File: config.mk
export PLATFORM = ihp-sg13g2
export DESIGN_NAME = dht_display_scan
export DESIGN_NICKNAME = d
export VERILOG_FILES = /design/src/rtl/dht_display_scan.sv
export SDC_FILE = /design/constraint.sdc
export NUM_CORES = 1
export LEC_CHECK = 0
export BUFFER_PORTS_ARGS = -buffer_cell sg13g2_buf_2
export CAP_MARGIN = 10
export CORE_ASPECT_RATIO = 1.75
export CORE_MARGIN = 25
export CORE_UTILIZATION = 48
export DETAILED_ROUTE_END_ITERATION = 8
export PLACE_DENSITY_LB_ADDON = 0.2
export SETUP_SLACK_MARGIN = 0.02
export SYNTH_ARGS = -nofsm -noshare
export SYNTH_HDL_FRONTEND = slang
export SYNTH_SLANG_ARGS = --single-unit
File: constraint.sdc
create_clock -name clk -period 1.3 [get_ports clk]
set_input_delay 0.195 -clock clk [delete_from_list [all_inputs] [get_ports clk]]
set_output_delay 0.195 -clock clk [all_outputs]
set_load 0.01 [all_outputs]
File: src/rtl/dht_display_scan.sv
`default_nettype none
// ============================================================================
// Module   : dht_display_scan
// Purpose  : Captures DHT11 humidity/temperature integer bytes, converts each
//            to two BCD digits with a sequential double-dabble and
//            time-multiplexes the four digits onto one digit code with
//            active-low one-hot anodes.
// Ports    : clk          - system clock
//            rst_n        - synchronous reset, active-low
//            hum_in       - humidity byte (percent RH)
//            temp_in      - temperature byte (degrees C)
//            data_valid   - one-cycle strobe qualifying hum_in/temp_in
//            digit_code   - BCD digit or BLANK_CODE for the segment encoder
//            anode        - active-low digit select, [3]=hum tens .. [0]=temp ones
//            busy         - conversion in progress
//            out_of_range - [1]=hum > 99, [0]=temp > 99, latched on commit
// Options  : LEADING_ZERO_BLANK_EN - blank a zero tens digit of in-range bytes
// Revision : 1.0 - initial release
// ============================================================================
module dht_display_scan #(
    parameter int unsigned REFRESH_DIV = 100000,
    parameter logic [3:0]  BLANK_CODE  = 4'hF
) (
    input  logic       clk,
    input  logic       rst_n,
    input  logic [7:0] hum_in,
    input  logic [7:0] temp_in,
    input  logic       data_valid,
    output logic [3:0] digit_code,
    output logic [3:0] anode,
    output logic       busy,
    output logic [1:0] out_of_range
);

    localparam logic [1:0]  S_IDLE   = 2'd0;
    localparam logic [1:0]  S_SHIFT  = 2'd1;
    localparam logic [1:0]  S_COMMIT = 2'd2;
    localparam logic [23:0] c_presc_max = 24'(REFRESH_DIV - 1);

    logic [1:0]  r_state;
    logic [3:0]  r_bit_cnt;
    logic [7:0]  r_hum_sr, r_temp_sr;
    logic [11:0] r_hum_acc, r_temp_acc;
    logic        r_pend;
    logic [7:0]  r_pend_hum, r_pend_temp;
    logic [3:0]  r_disp [4];
    logic [1:0]  r_oor;
    logic [23:0] r_presc;
    logic [1:0]  r_idx;
    logic [3:0]  r_code, r_anode;

    // One double-dabble step: correct every nibble >= 5, then shift in a bit.
    function automatic logic [11:0] f_dabble_step(input logic [11:0] acc, input logic b);
        logic [11:0] v;
        v = acc;
        for (int i = 0; i < 3; i++) begin
            if (v[i*4 +: 4] >= 4'd5) begin
                v[i*4 +: 4] = v[i*4 +: 4] + 4'd3;
            end
        end
        return 12'({v, b});
    endfunction

    // Returns {out_of_range, tens, ones} for a finished accumulator.
    function automatic logic [8:0] f_commit(input logic [11:0] acc);
        logic [3:0] tens;
        if (acc[11:8] != 4'd0) begin
            return {1'b1, BLANK_CODE, BLANK_CODE};
        end
        tens = acc[7:4];
`ifdef LEADING_ZERO_BLANK_EN
        if (tens == 4'd0) begin
            tens = BLANK_CODE;
        end
`endif
        return {1'b0, tens, acc[3:0]};
    endfunction

    logic [8:0] w_hum_commit, w_temp_commit;
    logic [7:0] w_src_hum, w_src_temp;
    logic       w_wrap;
    logic [1:0] w_idx_next;

    assign w_hum_commit  = f_commit(r_hum_acc);
    assign w_temp_commit = f_commit(r_temp_acc);
    // A fresh strobe always wins over the pending buffer: it is the newer data.
    assign w_src_hum  = data_valid ? hum_in  : r_pend_hum;
    assign w_src_temp = data_valid ? temp_in : r_pend_temp;

    // ------------------------------------------------------------------------
    // Conversion FSM. SHIFT spends 8 shifting cycles plus one terminal-count
    // cycle, giving a fixed 10-cycle busy window per conversion.
    // ------------------------------------------------------------------------
    always_ff @(posedge clk) begin
        if (!rst_n) begin
            r_state     <= S_IDLE;
            r_bit_cnt   <= 4'd0;
            r_hum_sr    <= 8'd0;
            r_temp_sr   <= 8'd0;
            r_hum_acc   <= 12'd0;
            r_temp_acc  <= 12'd0;
            r_pend      <= 1'b0;
            r_pend_hum  <= 8'd0;
            r_pend_temp <= 8'd0;
            r_oor       <= 2'b00;
            for (int i = 0; i < 4; i++) begin
                r_disp[i] <= BLANK_CODE;
            end
        end else begin
            case (r_state)
                S_IDLE: begin
                    if (data_valid) begin
                        r_hum_sr   <= w_src_hum;
                        r_temp_sr  <= w_src_temp;
                        r_hum_acc  <= 12'd0;
                        r_temp_acc <= 12'd0;
                        r_bit_cnt  <= 4'd8;
                        r_state    <= S_SHIFT;
                    end
                end
                S_SHIFT: begin
                    if (data_valid) begin
                        r_pend      <= 1'b1;
                        r_pend_hum  <= hum_in;
                        r_pend_temp <= temp_in;
                    end
                    if (r_bit_cnt != 4'd0) begin
                        r_hum_acc  <= f_dabble_step(r_hum_acc, r_hum_sr[7]);
                        r_temp_acc <= f_dabble_step(r_temp_acc, r_temp_sr[7]);
                        r_hum_sr   <= {r_hum_sr[6:0], 1'b0};
                        r_temp_sr  <= {r_temp_sr[6:0], 1'b0};
                        r_bit_cnt  <= r_bit_cnt - 4'd1;
                    end else begin
                        r_state <= S_COMMIT;
                    end
                end
                S_COMMIT: begin
                    r_disp[3] <= w_hum_commit[7:4];
                    r_disp[2] <= w_hum_commit[3:0];
                    r_disp[1] <= w_temp_commit[7:4];
                    r_disp[0] <= w_temp_commit[3:0];
                    r_oor     <= {w_hum_commit[8], w_temp_commit[8]};
                    if (data_valid || r_pend) begin
                        r_hum_sr   <= w_src_hum;
                        r_temp_sr  <= w_src_temp;
                        r_hum_acc  <= 12'd0;
                        r_temp_acc <= 12'd0;
                        r_bit_cnt  <= 4'd8;
                        r_pend     <= 1'b0;
                        r_state    <= S_SHIFT;
                    end else begin
                        r_state <= S_IDLE;
                    end
                end
                default: r_state <= S_IDLE;
            endcase
        end
    end

    // ------------------------------------------------------------------------
    // Digit scan. digit_code and anode are loaded together only on a scan
    // step, so a commit never changes the lit digit mid-step.
    // ------------------------------------------------------------------------
    assign w_wrap     = (r_presc == c_presc_max);
    assign w_idx_next = r_idx - 2'd1;

    always_ff @(posedge clk) begin
        if (!rst_n) begin
            r_presc <= 24'd0;
            r_idx   <= 2'd3;
            r_code  <= BLANK_CODE;
            r_anode <= 4'b0111;
        end else if (w_wrap) begin
            r_presc <= 24'd0;
            r_idx   <= w_idx_next;
            r_anode <= ~(4'b0001 << w_idx_next);
            r_code  <= r_disp[w_idx_next];
        end else begin
            r_presc <= r_presc + 24'd1;
        end
    end

    assign digit_code   = r_code;
    assign anode        = r_anode;
    assign busy         = (r_state != S_IDLE);
    assign out_of_range = r_oor;

endmodule
`default_nettype wire
; After elaboration in Yosys (flattened, before gate mapping)
; Memories as Yosys holds them, arrays and structs flattened. A register that Yosys moved wholly into a read port is not among the register bits.
; Index checks and enable logic that the tools add are counted.
[classes]
addsub = 9
n_lt_le_gt_ge = 6
eq_ne = 8
n_shift = 1
n_mux = 47
bitwise_logic = 6
n_reduce_logical = 13
[op_table]
columns = operator, n
row1 = $pmux 12 s3, 2
row2 = $mux 8, 8
row3 = $mux 12, 4
row4 = $pmux 8 s3, 2
row5 = $mux 4, 11
row6 = $mux 9, 4
row7 = $add 24x1->24 const B, 1
row8 = $eq 24x17->1 const B, 1
row9 = $ge 4x3->1 const B, 6
row10 = $add 4x2->4 const B, 4
row11 = $pmux 4 s3, 1
row12 = $reduce_bool 4->1, 3
row13 = $ne 2x2->1 const B, 5
row14 = $mux 1, 9
row15 = $add 3x2->3 const B, 2
row16 = $mux 3, 2
row17 = $pmux 2 s3, 1
row18 = $mux 2, 2
row19 = $not 4->4, 1
row20 = $or 1x1->1, 4
row21 = $reduce_and 4->1, 1
row22 = $reduce_bool 2->1, 2
row23 = $shl 1x2->4 const A, 1
row24 = $sub 4x1->4 const B, 1
row25 = other kinds (12), 12
[word_totals]
register_bits = 95
ram_bits = 16
elab_cells = 104
mem_count = 1
[memory_table]
columns = memory, depth, width, rd, rd_ports_with_merged_regs, wr, line
row1 = r_disp, 4, 4, 1, 1, 4, 46  ; logic [3:0] r_disp [4];

; Longest topological paths before layout
; Gate-level depths: netlist (run 1).
[logic_depth]
depth_word = 5
mapped_depth = 9
mapped_depth_nobuf = 4

; Worst setup path before layout (run 1)
; Ideal clock, no wire load.
[synth_timing]
path_type = register -> register
start = reg r_presc[0]
end = reg r_presc[22]
arrival_time_ns = 1.034
setup_slack_ns = 0.141
path_stages_with_launch = 10
n_path_buf = 5
period_less_slack_ns = 1.159
cell_sequence = dfrbpq_1 buf_8 and4_1 buf_8 nand4_1 buf_4 o21ai_1 buf_8 buf_16 a21oi_2
[synth_between]
elab_chain_len = 2
word_cells_on_any_way = 3
cone_classes = add/sub (1) / eq/ne (1) / reduce/logical (1)
[synth_rtl]
columns = item, line
row1 = "start, declared", 48  ; logic [23:0] r_presc;
row2 = "start signal, assigned", 179  ; r_presc <= r_presc + 24'd1;
row3 = branches (longest 2 deep; another with $add 24x1->24), --
; Parallel ways; which one is timed is not known.
; A chain may end at the register's enable or synchronous reset.

; Final worst setup path (run 1)
[layout_timing]
start = reg r_bit_cnt[3]
end = reg r_hum_acc[6]
[layout_between]
elab_chain_len = 3
[layout_rtl]
columns = item, line
row1 = "start, declared", 41  ; logic [3:0] r_bit_cnt;
row2 = "start signal, assigned", 132  ; r_bit_cnt <= r_bit_cnt - 4'd1;
row3 = $reduce_bool 4->1, 127  ; if (r_bit_cnt != 4'd0) begin
row4 = $ne 2x2->1 (no line), --
row5 = $reduce_and 4->1 (no line), --
row6 = "end signal, assigned", 128  ; r_hum_acc <= f_dabble_step(r_hum_acc, r_hum_sr[7]);
row7 = "end, declared", 43  ; logic [11:0] r_hum_acc, r_temp_acc;
; No other way between the ends.

==> metrics, run 1 <==
uppermost layer routed Metal4; DRT Metal2 WL 12.0 mm; Final ANT Viol Nets 0; share of cells above drive strength 1 14.6%; reg2reg start r_bit_cnt[3]; fill count 1151; Worst IR Drop VDD 15.2 mV; Die Area 41600 µm²; Clock Sinks 115; footprint of the multi-input gates 4630 µm²; root buffer cell buf_8; crit share post-route 92.5%; Reg clk slew, reported paths 0.02 ns; die height 252 µm; status finished with violations; later-pin clock latency in the skew report 0.38 ns; placer's final routability congestion estimate ~0.48; placed insts roughly 820; max-slew violation count 0; max-fanout violation count 1; power per cell area 742 nW/µm²; Starting Density a little under 50%; leakage power a little over 600 nW; die width 165 µm; dominant synthesized flop cell dfrbpq_1; WL Metal3 6.84 mm; routed wl Metal4 between 600 and 700 µm; Longest Clk Path Bufs 3; Worst EP arrival 1.45 ns; synthesized area per cell between 15 and 20 µm²; initial antenna violation count 0; vias per cell 5.67; Worst Max-Slew Pin Slew 0.289 ns; Placeable Area 22500 µm²; final core occ 62.4%; hold path cells 3; IO buf count 29; hpwl dp 14.3 mm; Worst setup EP type register; Setup crit start r_bit_cnt[3]; htree depth 5; FF+latch area approximately 5600 µm²; register area share after synthesis 50.4%; FP Rows 52; Post-Layout Cell Count 902; R2R depth 7; Worst Hold Launch hum_in[5]; CTS Buf Count 49; WS Path Type register to register; Ports 30; synth warn 1; worst hold path class input pin to register; Period minus WS final 1.20 ns; vias in the first global route 5015; drt total wl 19.5 mm; grt total ovfl 0; DR iter-0 viols around 320; Critical Path RT 1.55 ns; Fmax achieved 832 MHz; DR vias 5115; Inserted Diodes 0; final hold vios 0; Cells after Synth around 670; routed len/inst 21.6 µm; CTS tree built; Finish-stage setup viols 0; fin nets 910; count of cell types in the netlist 36; PnR worst setup slack 0.0979 ns; clk_skew around 0.026 ns; P&R area growth vs syn 25.9%; R2R setup slack 0.1 ns; Slew headroom between 80% and 90%; maxcap violations 0; total track usage 6.54%; flops & latches, synth 115; drt drc 0; Pre-Repair DR Iteration Count 4; largest net degree at the start of global routing 17; CP Max Fanout 6; first-pass GRT wire length 31.6 mm; Startpoint Class register; capturing point of the worst reg2reg path r_hum_acc[6]; failing checks fanout limit; tap cells 0; Placement Setup Slack -0.0202 ns; Netlist Area Pre-Place approximately 11000 µm²; Hold Path End r_pend_hum[5]
critical path, stage by stage (launching register included):
cell and delay [ns]:
dfrbpq_1 0.20, or4_1 0.29, a221oi_1 0.17, buf_2 0.13
buf_8 0.08, buf_2 0.09, nand2_1 0.07, o21ai_1 0.04
cell families after synthesis:
group,synth area share (%)
muxes,6.24
AOI/OAI and AO/OA,12.9
xor gates and xnor gates,2.21
and+or+nand+nor,19.8
other,0.0650
DFF,50.4
buffers and inverters,8.35
placed cells by master (no fill, tap or decap), drive strengths merged:
master / netlist / layout
a21o: 3 / 3
a21oi: 67 / 67
a221oi: 1 / 1
a22oi: 25 / 25
and2: 9 / 9
and3: 5 / 5
and4: 7 / 7
buf: 66 / 165
dfrbpq: 115 / 115
dlygate4sd3: 0 / 7
inv: 45 / 58
mux2: 30 / 30
mux4: 4 / 4
nand2: 69 / 69
nand2b: 17 / 17
nand3: 37 / 37
nand3b: 6 / 6
nand4: 13 / 13
nor2: 42 / 42
nor2b: 4 / 4
nor3: 11 / 11
nor4: 9 / 9
o21ai: 52 / 52
or2: 7 / 7
or3: 6 / 6
or4: 1 / 1
tiehi: 1 / 115
xnor2: 13 / 13
xor2: 4 / 4
area by class of cell:
cell class | count | area share, %
timing repair buffer | 123 | 8.08
inverter | 45 | 1.74
tie | 115 | 5.94
clock buffer | 49 | 10.7
multi-input combinational | 442 | 32.9
sequential | 115 | 40.1
clock inverter | 13 | 0.503
registers in the layout, summed over array words and instances (netlist names):
name and flops:
anode 4, digit_code 4, out_of_range 2, r_bit_cnt 4, r_disp 16, r_hum_acc 12, r_hum_sr 8, r_idx 2
r_pend 1, r_pend_hum 8, r_pend_temp 8, r_presc 24, r_state 2, r_temp_acc 12, r_temp_sr 8
synthesized netlist by cell type (4+ instances only):
cell type | instances | share of area (%)
a21oi_1 | 60 | 4.9
a21oi_2 | 7 | 0.91
a22oi_1 | 25 | 2.4
and2_1 | 9 | 0.73
and3_1 | 5 | 0.57
and4_1 | 7 | 0.91
buf_1 | 30 | 1.9
buf_2 | 26 | 2.1
buf_4 | 5 | 0.65
dfrbpq_1 | 115 | 50
inv_1 | 45 | 2.2
mux2_1 | 30 | 4.9
mux4_1 | 4 | 1.4
nand2_1 | 68 | 4.4
nand2b_1 | 17 | 1.4
nand3_1 | 37 | 3.0
nand3b_1 | 6 | 0.68
nand4_1 | 13 | 1.3
nor2_1 | 29 | 1.9
nor2_2 | 13 | 1.3
nor2b_1 | 4 | 0.32
nor3_1 | 11 | 0.89
nor4_1 | 8 | 0.78
o21ai_1 | 52 | 4.2
or2_1 | 7 | 0.57
or3_1 | 6 | 0.68
xnor2_1 | 13 | 1.7
xor2_1 | 4 | 0.52
per-layer routing:
layer,up-vias,global-route usage (%)
Metal2,2272,19.1
Metal4,0,0.0977
Metal3,112,8.21
Metal1,2731,-
Metal5,-,0
per-stage QoR:
stage	TNS (ns)	instance area [µm²]	hold WS (ns)	power (W)
after floorplan	0	12000	0.272	0.00520
after global placement	0	12200	0.274	0.00529
after detailed placement	-0.0202	12200	0.279	0.00530
after CTS	0	13800	0.000178	0.0104
after global routing	-0.190	14100	0.0289	0.0107
final	0	14100	0.0281	0.0104
where the power goes:
group | total [W] | internal, W | switching, W
clock network | 0.00511 | 0.00367 | 0.00143
registers | 0.00485 | 0.00481 | 0.0000384
logic | 0.000470 | 0.000218 | 0.000252
worst max-delay path by stage:
stage	end	slack, ns	cells past startpoint
after floorplan	r_presc[22]	0.14	9
after global placement	r_presc[14]	0.06	6
after detailed placement	r_idx[1]	-0.02	5
after CTS	r_idx[1]	0.03	5
after global routing	r_hum_sr[4]	-0.03	6
final	r_hum_acc[6]	0.1	7
what timing repair did:
action,4_1_cts,5_1_grt
hold buffers,2,5
hold endpoints to repair,2,5
pin swaps,3,8
endpoints found under the setup margin,6,66
gates resized for setup,1,21
setup buffers,3,15
No activity file was read; power rests on OpenSTA's default activity.
==> inputs of run 2 (changes only) <==
CORE_UTILIZATION = 50   (was 48)
CTS_BUF_LIST = sg13g2_buf_8 sg13g2_buf_16   (was not set)
==> run 2 against run 1 <==
Against the previous run: the flow still finishes with violations (fanout limit); wire length grew 1.5%; utilization up 2.7 points; combinational power is 4% higher; register-to-register slack worse by 0.05 ns; total power decreased by 0.14%; sequential power hardly changed; setup slack worse by 0.054 ns; via count is 3.4% higher; clock skew decreased by 0.011 ns; cell area is 0.25% higher; fmax is 4.3% lower; critical endpoint is now r_temp_acc[10]; highest routed layer unchanged.
==> metrics, run 2 (same netlist as run 1, synthesis figures left out) <==
status finished with violations; failing checks fanout limit; Slew headroom 88.9% (+0.41 points); maxcap violations 0 (unchanged); CTS Buf Count 49 (unchanged); initial antenna violation count 0 (unchanged); PnR worst setup slack 0.0438 ns (-0.0540 ns); Period minus WS final 1.26 ns (+0.0540 ns); Die Area 40400 µm² (-3.0%); worst hold path class input pin to register; drt total wl 19.8 mm (+1.5%); most frequent cells in the layout tiehi, dfrbpq_1, buf_1, nand2_1, a21oi_1; reg2reg start r_bit_cnt[3]; fin nets 915 (+0.55%); leakage power 561 nW (-9.8%); Fmax achieved 796 MHz (-4.3%); Placeable Area 21700 µm² (-4.0%); FP Rows 51 (-1.9%); Placement Setup Slack 0.0262 ns (+0.0463 ns); later-pin clock latency in the skew report 0.37 ns (about the same); Worst Max-Slew Pin Slew 0.279 ns (-0.0102 ns); Final ANT Viol Nets 0 (unchanged); CP Max Fanout 8 (+2); grt total ovfl 0 (unchanged); Worst Hold Launch hum_in[3]; Post-Layout Cell Count 907 (+0.55%); Pre-Repair DR Iteration Count 4 (unchanged); root buffer cell buf_8; Finish-stage setup viols 0 (unchanged); IO buf count 29 (unchanged); tap cells 0 (unchanged); vias in the first global route 5102 (+1.7%); hpwl dp 14.6 mm (+2.3%); Ports 30 (unchanged); Reg clk slew, reported paths 0.02 ns (about the same); total track usage 6.81% (+0.26 points); Clock Sinks 115 (unchanged); max-slew violation count 0 (unchanged); WS Path Type register to register; drt drc 0 (unchanged); RSZ-0062 raised after global routing yes; crit share post-route 96.6% (+4.2 points); Hold Worst Slack 0.0229 ns (-0.00525 ns); power per cell area 739 nW/µm² (-0.38%); finished layout cell area 14100 µm² (+0.25%); DR iter-0 viols 335 (+6.0%); Starting Density 51.6% (+2.1 points); Worst IR Drop VDD 12.3 mV (-19%); most common cell after layout, fill and taps aside tiehi; die height 248 µm (-1.6%); vias per cell 5.83 (+2.9%); Inserted Diodes 0 (unchanged); Worst EP arrival 1.51 ns (+0.06 ns); CTS tree built; Critical Path RT 1.56 ns (about the same); first-pass GRT wire length 31.7 mm (+0.55%); DR vias 5290 (+3.4%); max-fanout violation count 1 (unchanged); max reg flops 24 (unchanged); Startpoint Class register; largest registers r_presc: 24 flops, r_disp: 16 flops; fill count 1091 (-5.2%); placer's final routability congestion estimate 0.491 (+1.3%); Setup crit start r_bit_cnt[3]; placed insts 824 (+0.98%); largest net degree at the start of global routing 17 (unchanged); register with the most flip-flops r_presc; share of cells above drive strength 1 14.1% (-0.52 points); Worst setup EP type register; clk_skew 0.0151 ns (-0.0108 ns); final hold vios 0 (unchanged); htree depth 5 (unchanged); die width 163 µm (-1.4%); P&R area growth vs syn 26.2%; DP Area 12200 µm² (+0.51%); routed len/inst 21.8 µm (+0.96%); Longest Clk Path Bufs 3 (unchanged)
-- run 2: changes by cell type in the layout (fill, tap and decap cells not counted), moves of 2 or more --
| cell | previous run | this run |
|---|---|---|
| and4_1 | 7 | 5 |
| and4_2 | 0 | 2 |
| buf_1 | 65 | 71 |
| buf_4 | 8 | 6 |
| nor3_1 | 9 | 11 |
| nor3_2 | 2 | 0 |
-- run 2: metrics by stage --
stage	setup TNS (ns)	util (%)	power, W
final	0	65.1	0.0104
after global routing	-0.0328	65.1	0.0107
after CTS	0	63.8	0.0104
after detailed placement	0	56.5	0.00531
after global placement	0	56.4	0.00530
after floorplan	0	-	0.00520
-- run 2: where the power goes --
part	internal [W]	total [W]	switching (W)
clock network	0.00367	0.00508	0.00141
registers	0.00481	0.00485	0.0000360
logic	0.000227	0.000487	0.000260
-- run 2: cell type report --
class / count / area (µm²) / area share [%]
inverter: 45 / 245 / 1.74
clock inverter: 13 / 70.8 / 0.502
tie: 115 / 835 / 5.92
clock buffer: 49 / 1500 / 10.7
multi-input combinational: 442 / 4600 / 32.7
timing repair buffer: 128 / 1200 / 8.48
sequential: 115 / 5640 / 40.0
-- run 2: path summary, 6_finish.rpt --
check	end	depth (start not counted)	slack, ns
max	r_temp_acc[10]	8	0.04
min	r_pend_hum[3]	3	0.02
max reg2reg	r_temp_acc[10]	8	0.04
min reg2reg	out_of_range[1]	2	0.28
-- run 2: critical path: stages, from the launching register on --
cell and delay [ns]:
dfrbpq_2 0.20, or4_1 0.28, buf_1 0.10, buf_1 0.07
nand3_1 0.05, buf_4 0.13, buf_1 0.15, a21oi_1 0.06
a21o_1 0.11
-- run 2: what timing repair did --
item | in CTS | in global routing
hold buffers | 1 | 6
endpoints found under the hold margin | 1 | 6
setup buffers | 0 | 14
gates cloned | 0 | 0
pin swaps | 0 | 6
endpoints found under the setup margin | 1 | 40
gates resized for setup | 1 | 17
-- run 2: routing by layer --
layer	routed length, µm	global-route usage [%]	vias to the layer above
Metal3	6840	8.66	166
Metal5	0	0	-
Metal4	939	0.432	0
Metal2	12000	19.3	2377
Metal1	-	-	2747
==> inputs of run 3 (changes only) <==
--- a/config.mk
+++ b/config.mk
@@ -11,5 +11,5 @@
 export CORE_MARGIN = 25
 export CORE_UTILIZATION = 50
-export CTS_BUF_LIST = sg13g2_buf_8 sg13g2_buf_16
+export CTS_BUF_LIST = sg13g2_buf_4 sg13g2_buf_8
 export DETAILED_ROUTE_END_ITERATION = 8
 export PLACE_DENSITY_LB_ADDON = 0.2
==> constraint.sdc (replaced) <==
create_clock -name clk -period 1.3 [get_ports clk]
set_input_delay 0.39 -clock clk [delete_from_list [all_inputs] [get_ports clk]]
set_output_delay 0.39 -clock clk [all_outputs]
set_load 0.01 [all_outputs]
==> run 3 against run 2 <==
Against the previous run: the run still ends with fanout limit unresolved; sequential cell count is the same; critical path depth shrank 2; first-iteration DRC count shrank 14%; count of clock-buffer cells in the layout is the same; fmax grew 2.5%; register-to-register slack gained 0.03 ns; setup slack gained 0.031 ns; total power shrank 10%; clock power shrank 21%; hold slack gained 0.26 ns; non-clock buffer count shrank 8; largest cell class unchanged; largest power group is now sequential cells.
==> metrics, run 3 (same netlist as run 1, synthesis figures left out) <==
status finished with violations; failing checks fanout limit; CP Max Fanout 6 (-2); PnR worst setup slack 0.0748 ns (+0.0309 ns); Clock Sinks 115 (unchanged); crit share post-route 94.2% (-2.4 points); max-fanout violation count 1 (unchanged); Worst Hold Launch temp_in[5]; WS Path Type register to register; crit-path max cell delay 0.25 ns (-0.03 ns); hpwl dp 14.5 mm (-0.98%); fin nets 907 (-0.87%); tap cells 0 (unchanged); max-slew violation count 0 (unchanged); Pre-Repair DR Iteration Count 4 (unchanged); power per cell area 680 nW/µm² (-7.9%); total track usage 6.67% (-0.13 points); R2R setup slack 0.07 ns (+0.03 ns); Critical Path RT 1.47 ns (-0.09 ns); IO buf count 29 (unchanged); hold path cells 3 (unchanged); Worst IR Drop VDD 7.42 mV (-40%); FP Rows 51 (unchanged); Cell Chain, Critical Path and4_1 -> buf_1 -> and4_2 -> buf_1 -> and4_1 -> o21ai_1; later-pin clock latency in the skew report 0.30 ns (-0.07 ns); final hold vios 0 (unchanged); Worst EP arrival 1.40 ns (-0.11 ns); vias per cell 5.70 (-2.3%); Worst setup EP type register; CP top delay family simple AND/OR/NAND/NOR gates; clk_skew 0.00435 ns (-0.0107 ns); Post-Layout Cell Count 899 (-0.88%); Final ANT Viol Nets 0 (unchanged); grt total ovfl 0 (unchanged); routed len/inst 21.6 µm (-0.75%); Setup crit start r_presc[3]; vias in the first global route 5079 (-0.45%); Startpoint Class register; Slew headroom 89.4% (+0.52 points); uppermost layer routed Metal4; Crit path buffers/inverters 2 (-2); DR iter-0 viols 287 (-14%); Hold Worst Slack 0.285 ns (+0.262 ns); share of cells above drive strength 1 15.9% (+1.8 points); CTS tree built; RSZ-0062 raised after global routing yes; die width 163 µm (unchanged); Inserted Diodes 0 (unchanged); Worst Max-Slew Pin Slew 0.266 ns (-0.0130 ns); placed insts 828 (+0.49%); largest registers r_presc: 24 flops, r_disp: 16 flops; placer's final routability congestion estimate 0.495 (+0.82%); worst hold path class input pin to register; capturing point of the worst reg2reg path anode[0]; max reg flops 24 (unchanged); CP max stage cell and4_2; most frequent cells in the layout tiehi, dfrbpq_1, nand2_1, a21oi_1; largest net degree at the start of global routing 17 (unchanged); DRT Metal2 WL 12.0 mm (+0.22%); Starting Density 51.6% (unchanged); initial antenna violation count 0 (unchanged); Finish-stage setup viols 0 (unchanged); most common cell after layout, fill and taps aside tiehi; R2R depth 6 (-2); FF+latch area 5640 µm² (about the same); leakage power 575 nW (+2.5%); drt drc 0 (unchanged); Longest Clk Path Bufs 3 (unchanged); WL Metal3 6.88 mm (+0.54%); Period minus WS final 1.23 ns (-0.0309 ns); Reg clk slew, reported paths 0.03 ns (about the same); Fmax achieved 816 MHz (+2.5%); Die Area 40400 µm² (unchanged); root buffer cell buf_8; register with the most flip-flops r_presc; drt total wl 19.4 mm (-1.6%); Placeable Area 21700 µm² (unchanged); Ports 30 (unchanged); P&R area growth vs syn 22.8%; Placement Setup Slack -0.0116 ns (-0.0378 ns); fill count 1106 (+1.4%); htree depth 5 (unchanged); DR vias 5122 (-3.2%); maxcap violations 0 (unchanged); footprint of the multi-input gates 4660 µm² (+1.1%); first-pass GRT wire length 31.4 mm (-0.93%); die height 248 µm (unchanged); Hold Path End r_pend_temp[5]; routed wl Metal4 555 µm (-41%); reg2reg start r_presc[3]; CTS Buf Count 49 (unchanged)
==> run 3: cell types whose count changed in the layout (fill, tap and decap cells not counted), moves of 3 or more <==
cell / delta
buf_16: -17
buf_2: +8
dlygate4sd3_1: -7
nor4_1: -3
dfrbpq_1: +3
buf_8: +20
nor4_2: +3
buf_1: -13
dfrbpq_2: -3
==> run 3: repair_timing <==
item / 4_1_cts / 5_1_grt
endpoints found under the setup margin: 8 / 38
resized for setup: 2 / 12
pin swaps: 1 / 4
cloned: 0 / 0
setup buffers: 2 / 7
hold buffers: 0 / 0
==> run 3: layout make-up <==
type	instances	area share (%)
Sequential cell	115	41.1
Multi-Input combinational cell	442	33.9
Clock buffer	49	8.42
Timing Repair Buffer	120	8.19
Tie cell	115	6.08
Inverter	45	1.79
Clock inverter	13	0.516
==> run 3: worst reg2reg max path, stage by stage, from the launching register on <==
cell	delay [ns]
dfrbpq_1	0.20
and4_1	0.21
buf_1	0.11
and4_2	0.25
buf_1	0.11
and4_1	0.16
o21ai_1	0.05
==> run 3: power breakdown <==
group          internal, W  switching (W)  total [W]
Sequential         0.00481      0.0000352    0.00485
Clock              0.00278        0.00125    0.00403
Combinational     0.000207       0.000254   0.000461
Total              0.00780        0.00154    0.00933
==> run 3: worst max-delay path by stage <==
stage                   end  slack [ns]  cells past startpoint
3_3_place_gp    r_hum_sr[2]        0.02                      7
4_1_cts            r_idx[1]        0.02                      5
3_5_place_dp    r_hum_sr[4]       -0.01                      7
6_report           anode[0]        0.07                      6
5_1_grt            anode[0]        0.01                      6
2_1_floorplan  r_hum_acc[0]        0.07                      8
==> run 3: layer usage <==
metal	up-vias	GRT usage (%)
Metal1	2710	-
Metal5	-	0
Metal4	0	0.155
Metal2	2315	18.9
Metal3	97	8.70
==> run 3: through the flow <==
stage / TNS (ns) / utilization (%) / area (µm²) / total power [W]
after floorplan: 0 / - / 12000 / 0.00520
after global placement: 0 / 57.0 / 12300 / 0.00532
after detailed placement: -0.0263 / 57.0 / 12300 / 0.00533
after CTS: 0 / 62.9 / 13600 / 0.00937
after global routing: 0 / 63.4 / 13700 / 0.00964
final: 0 / 63.4 / 13700 / 0.00933
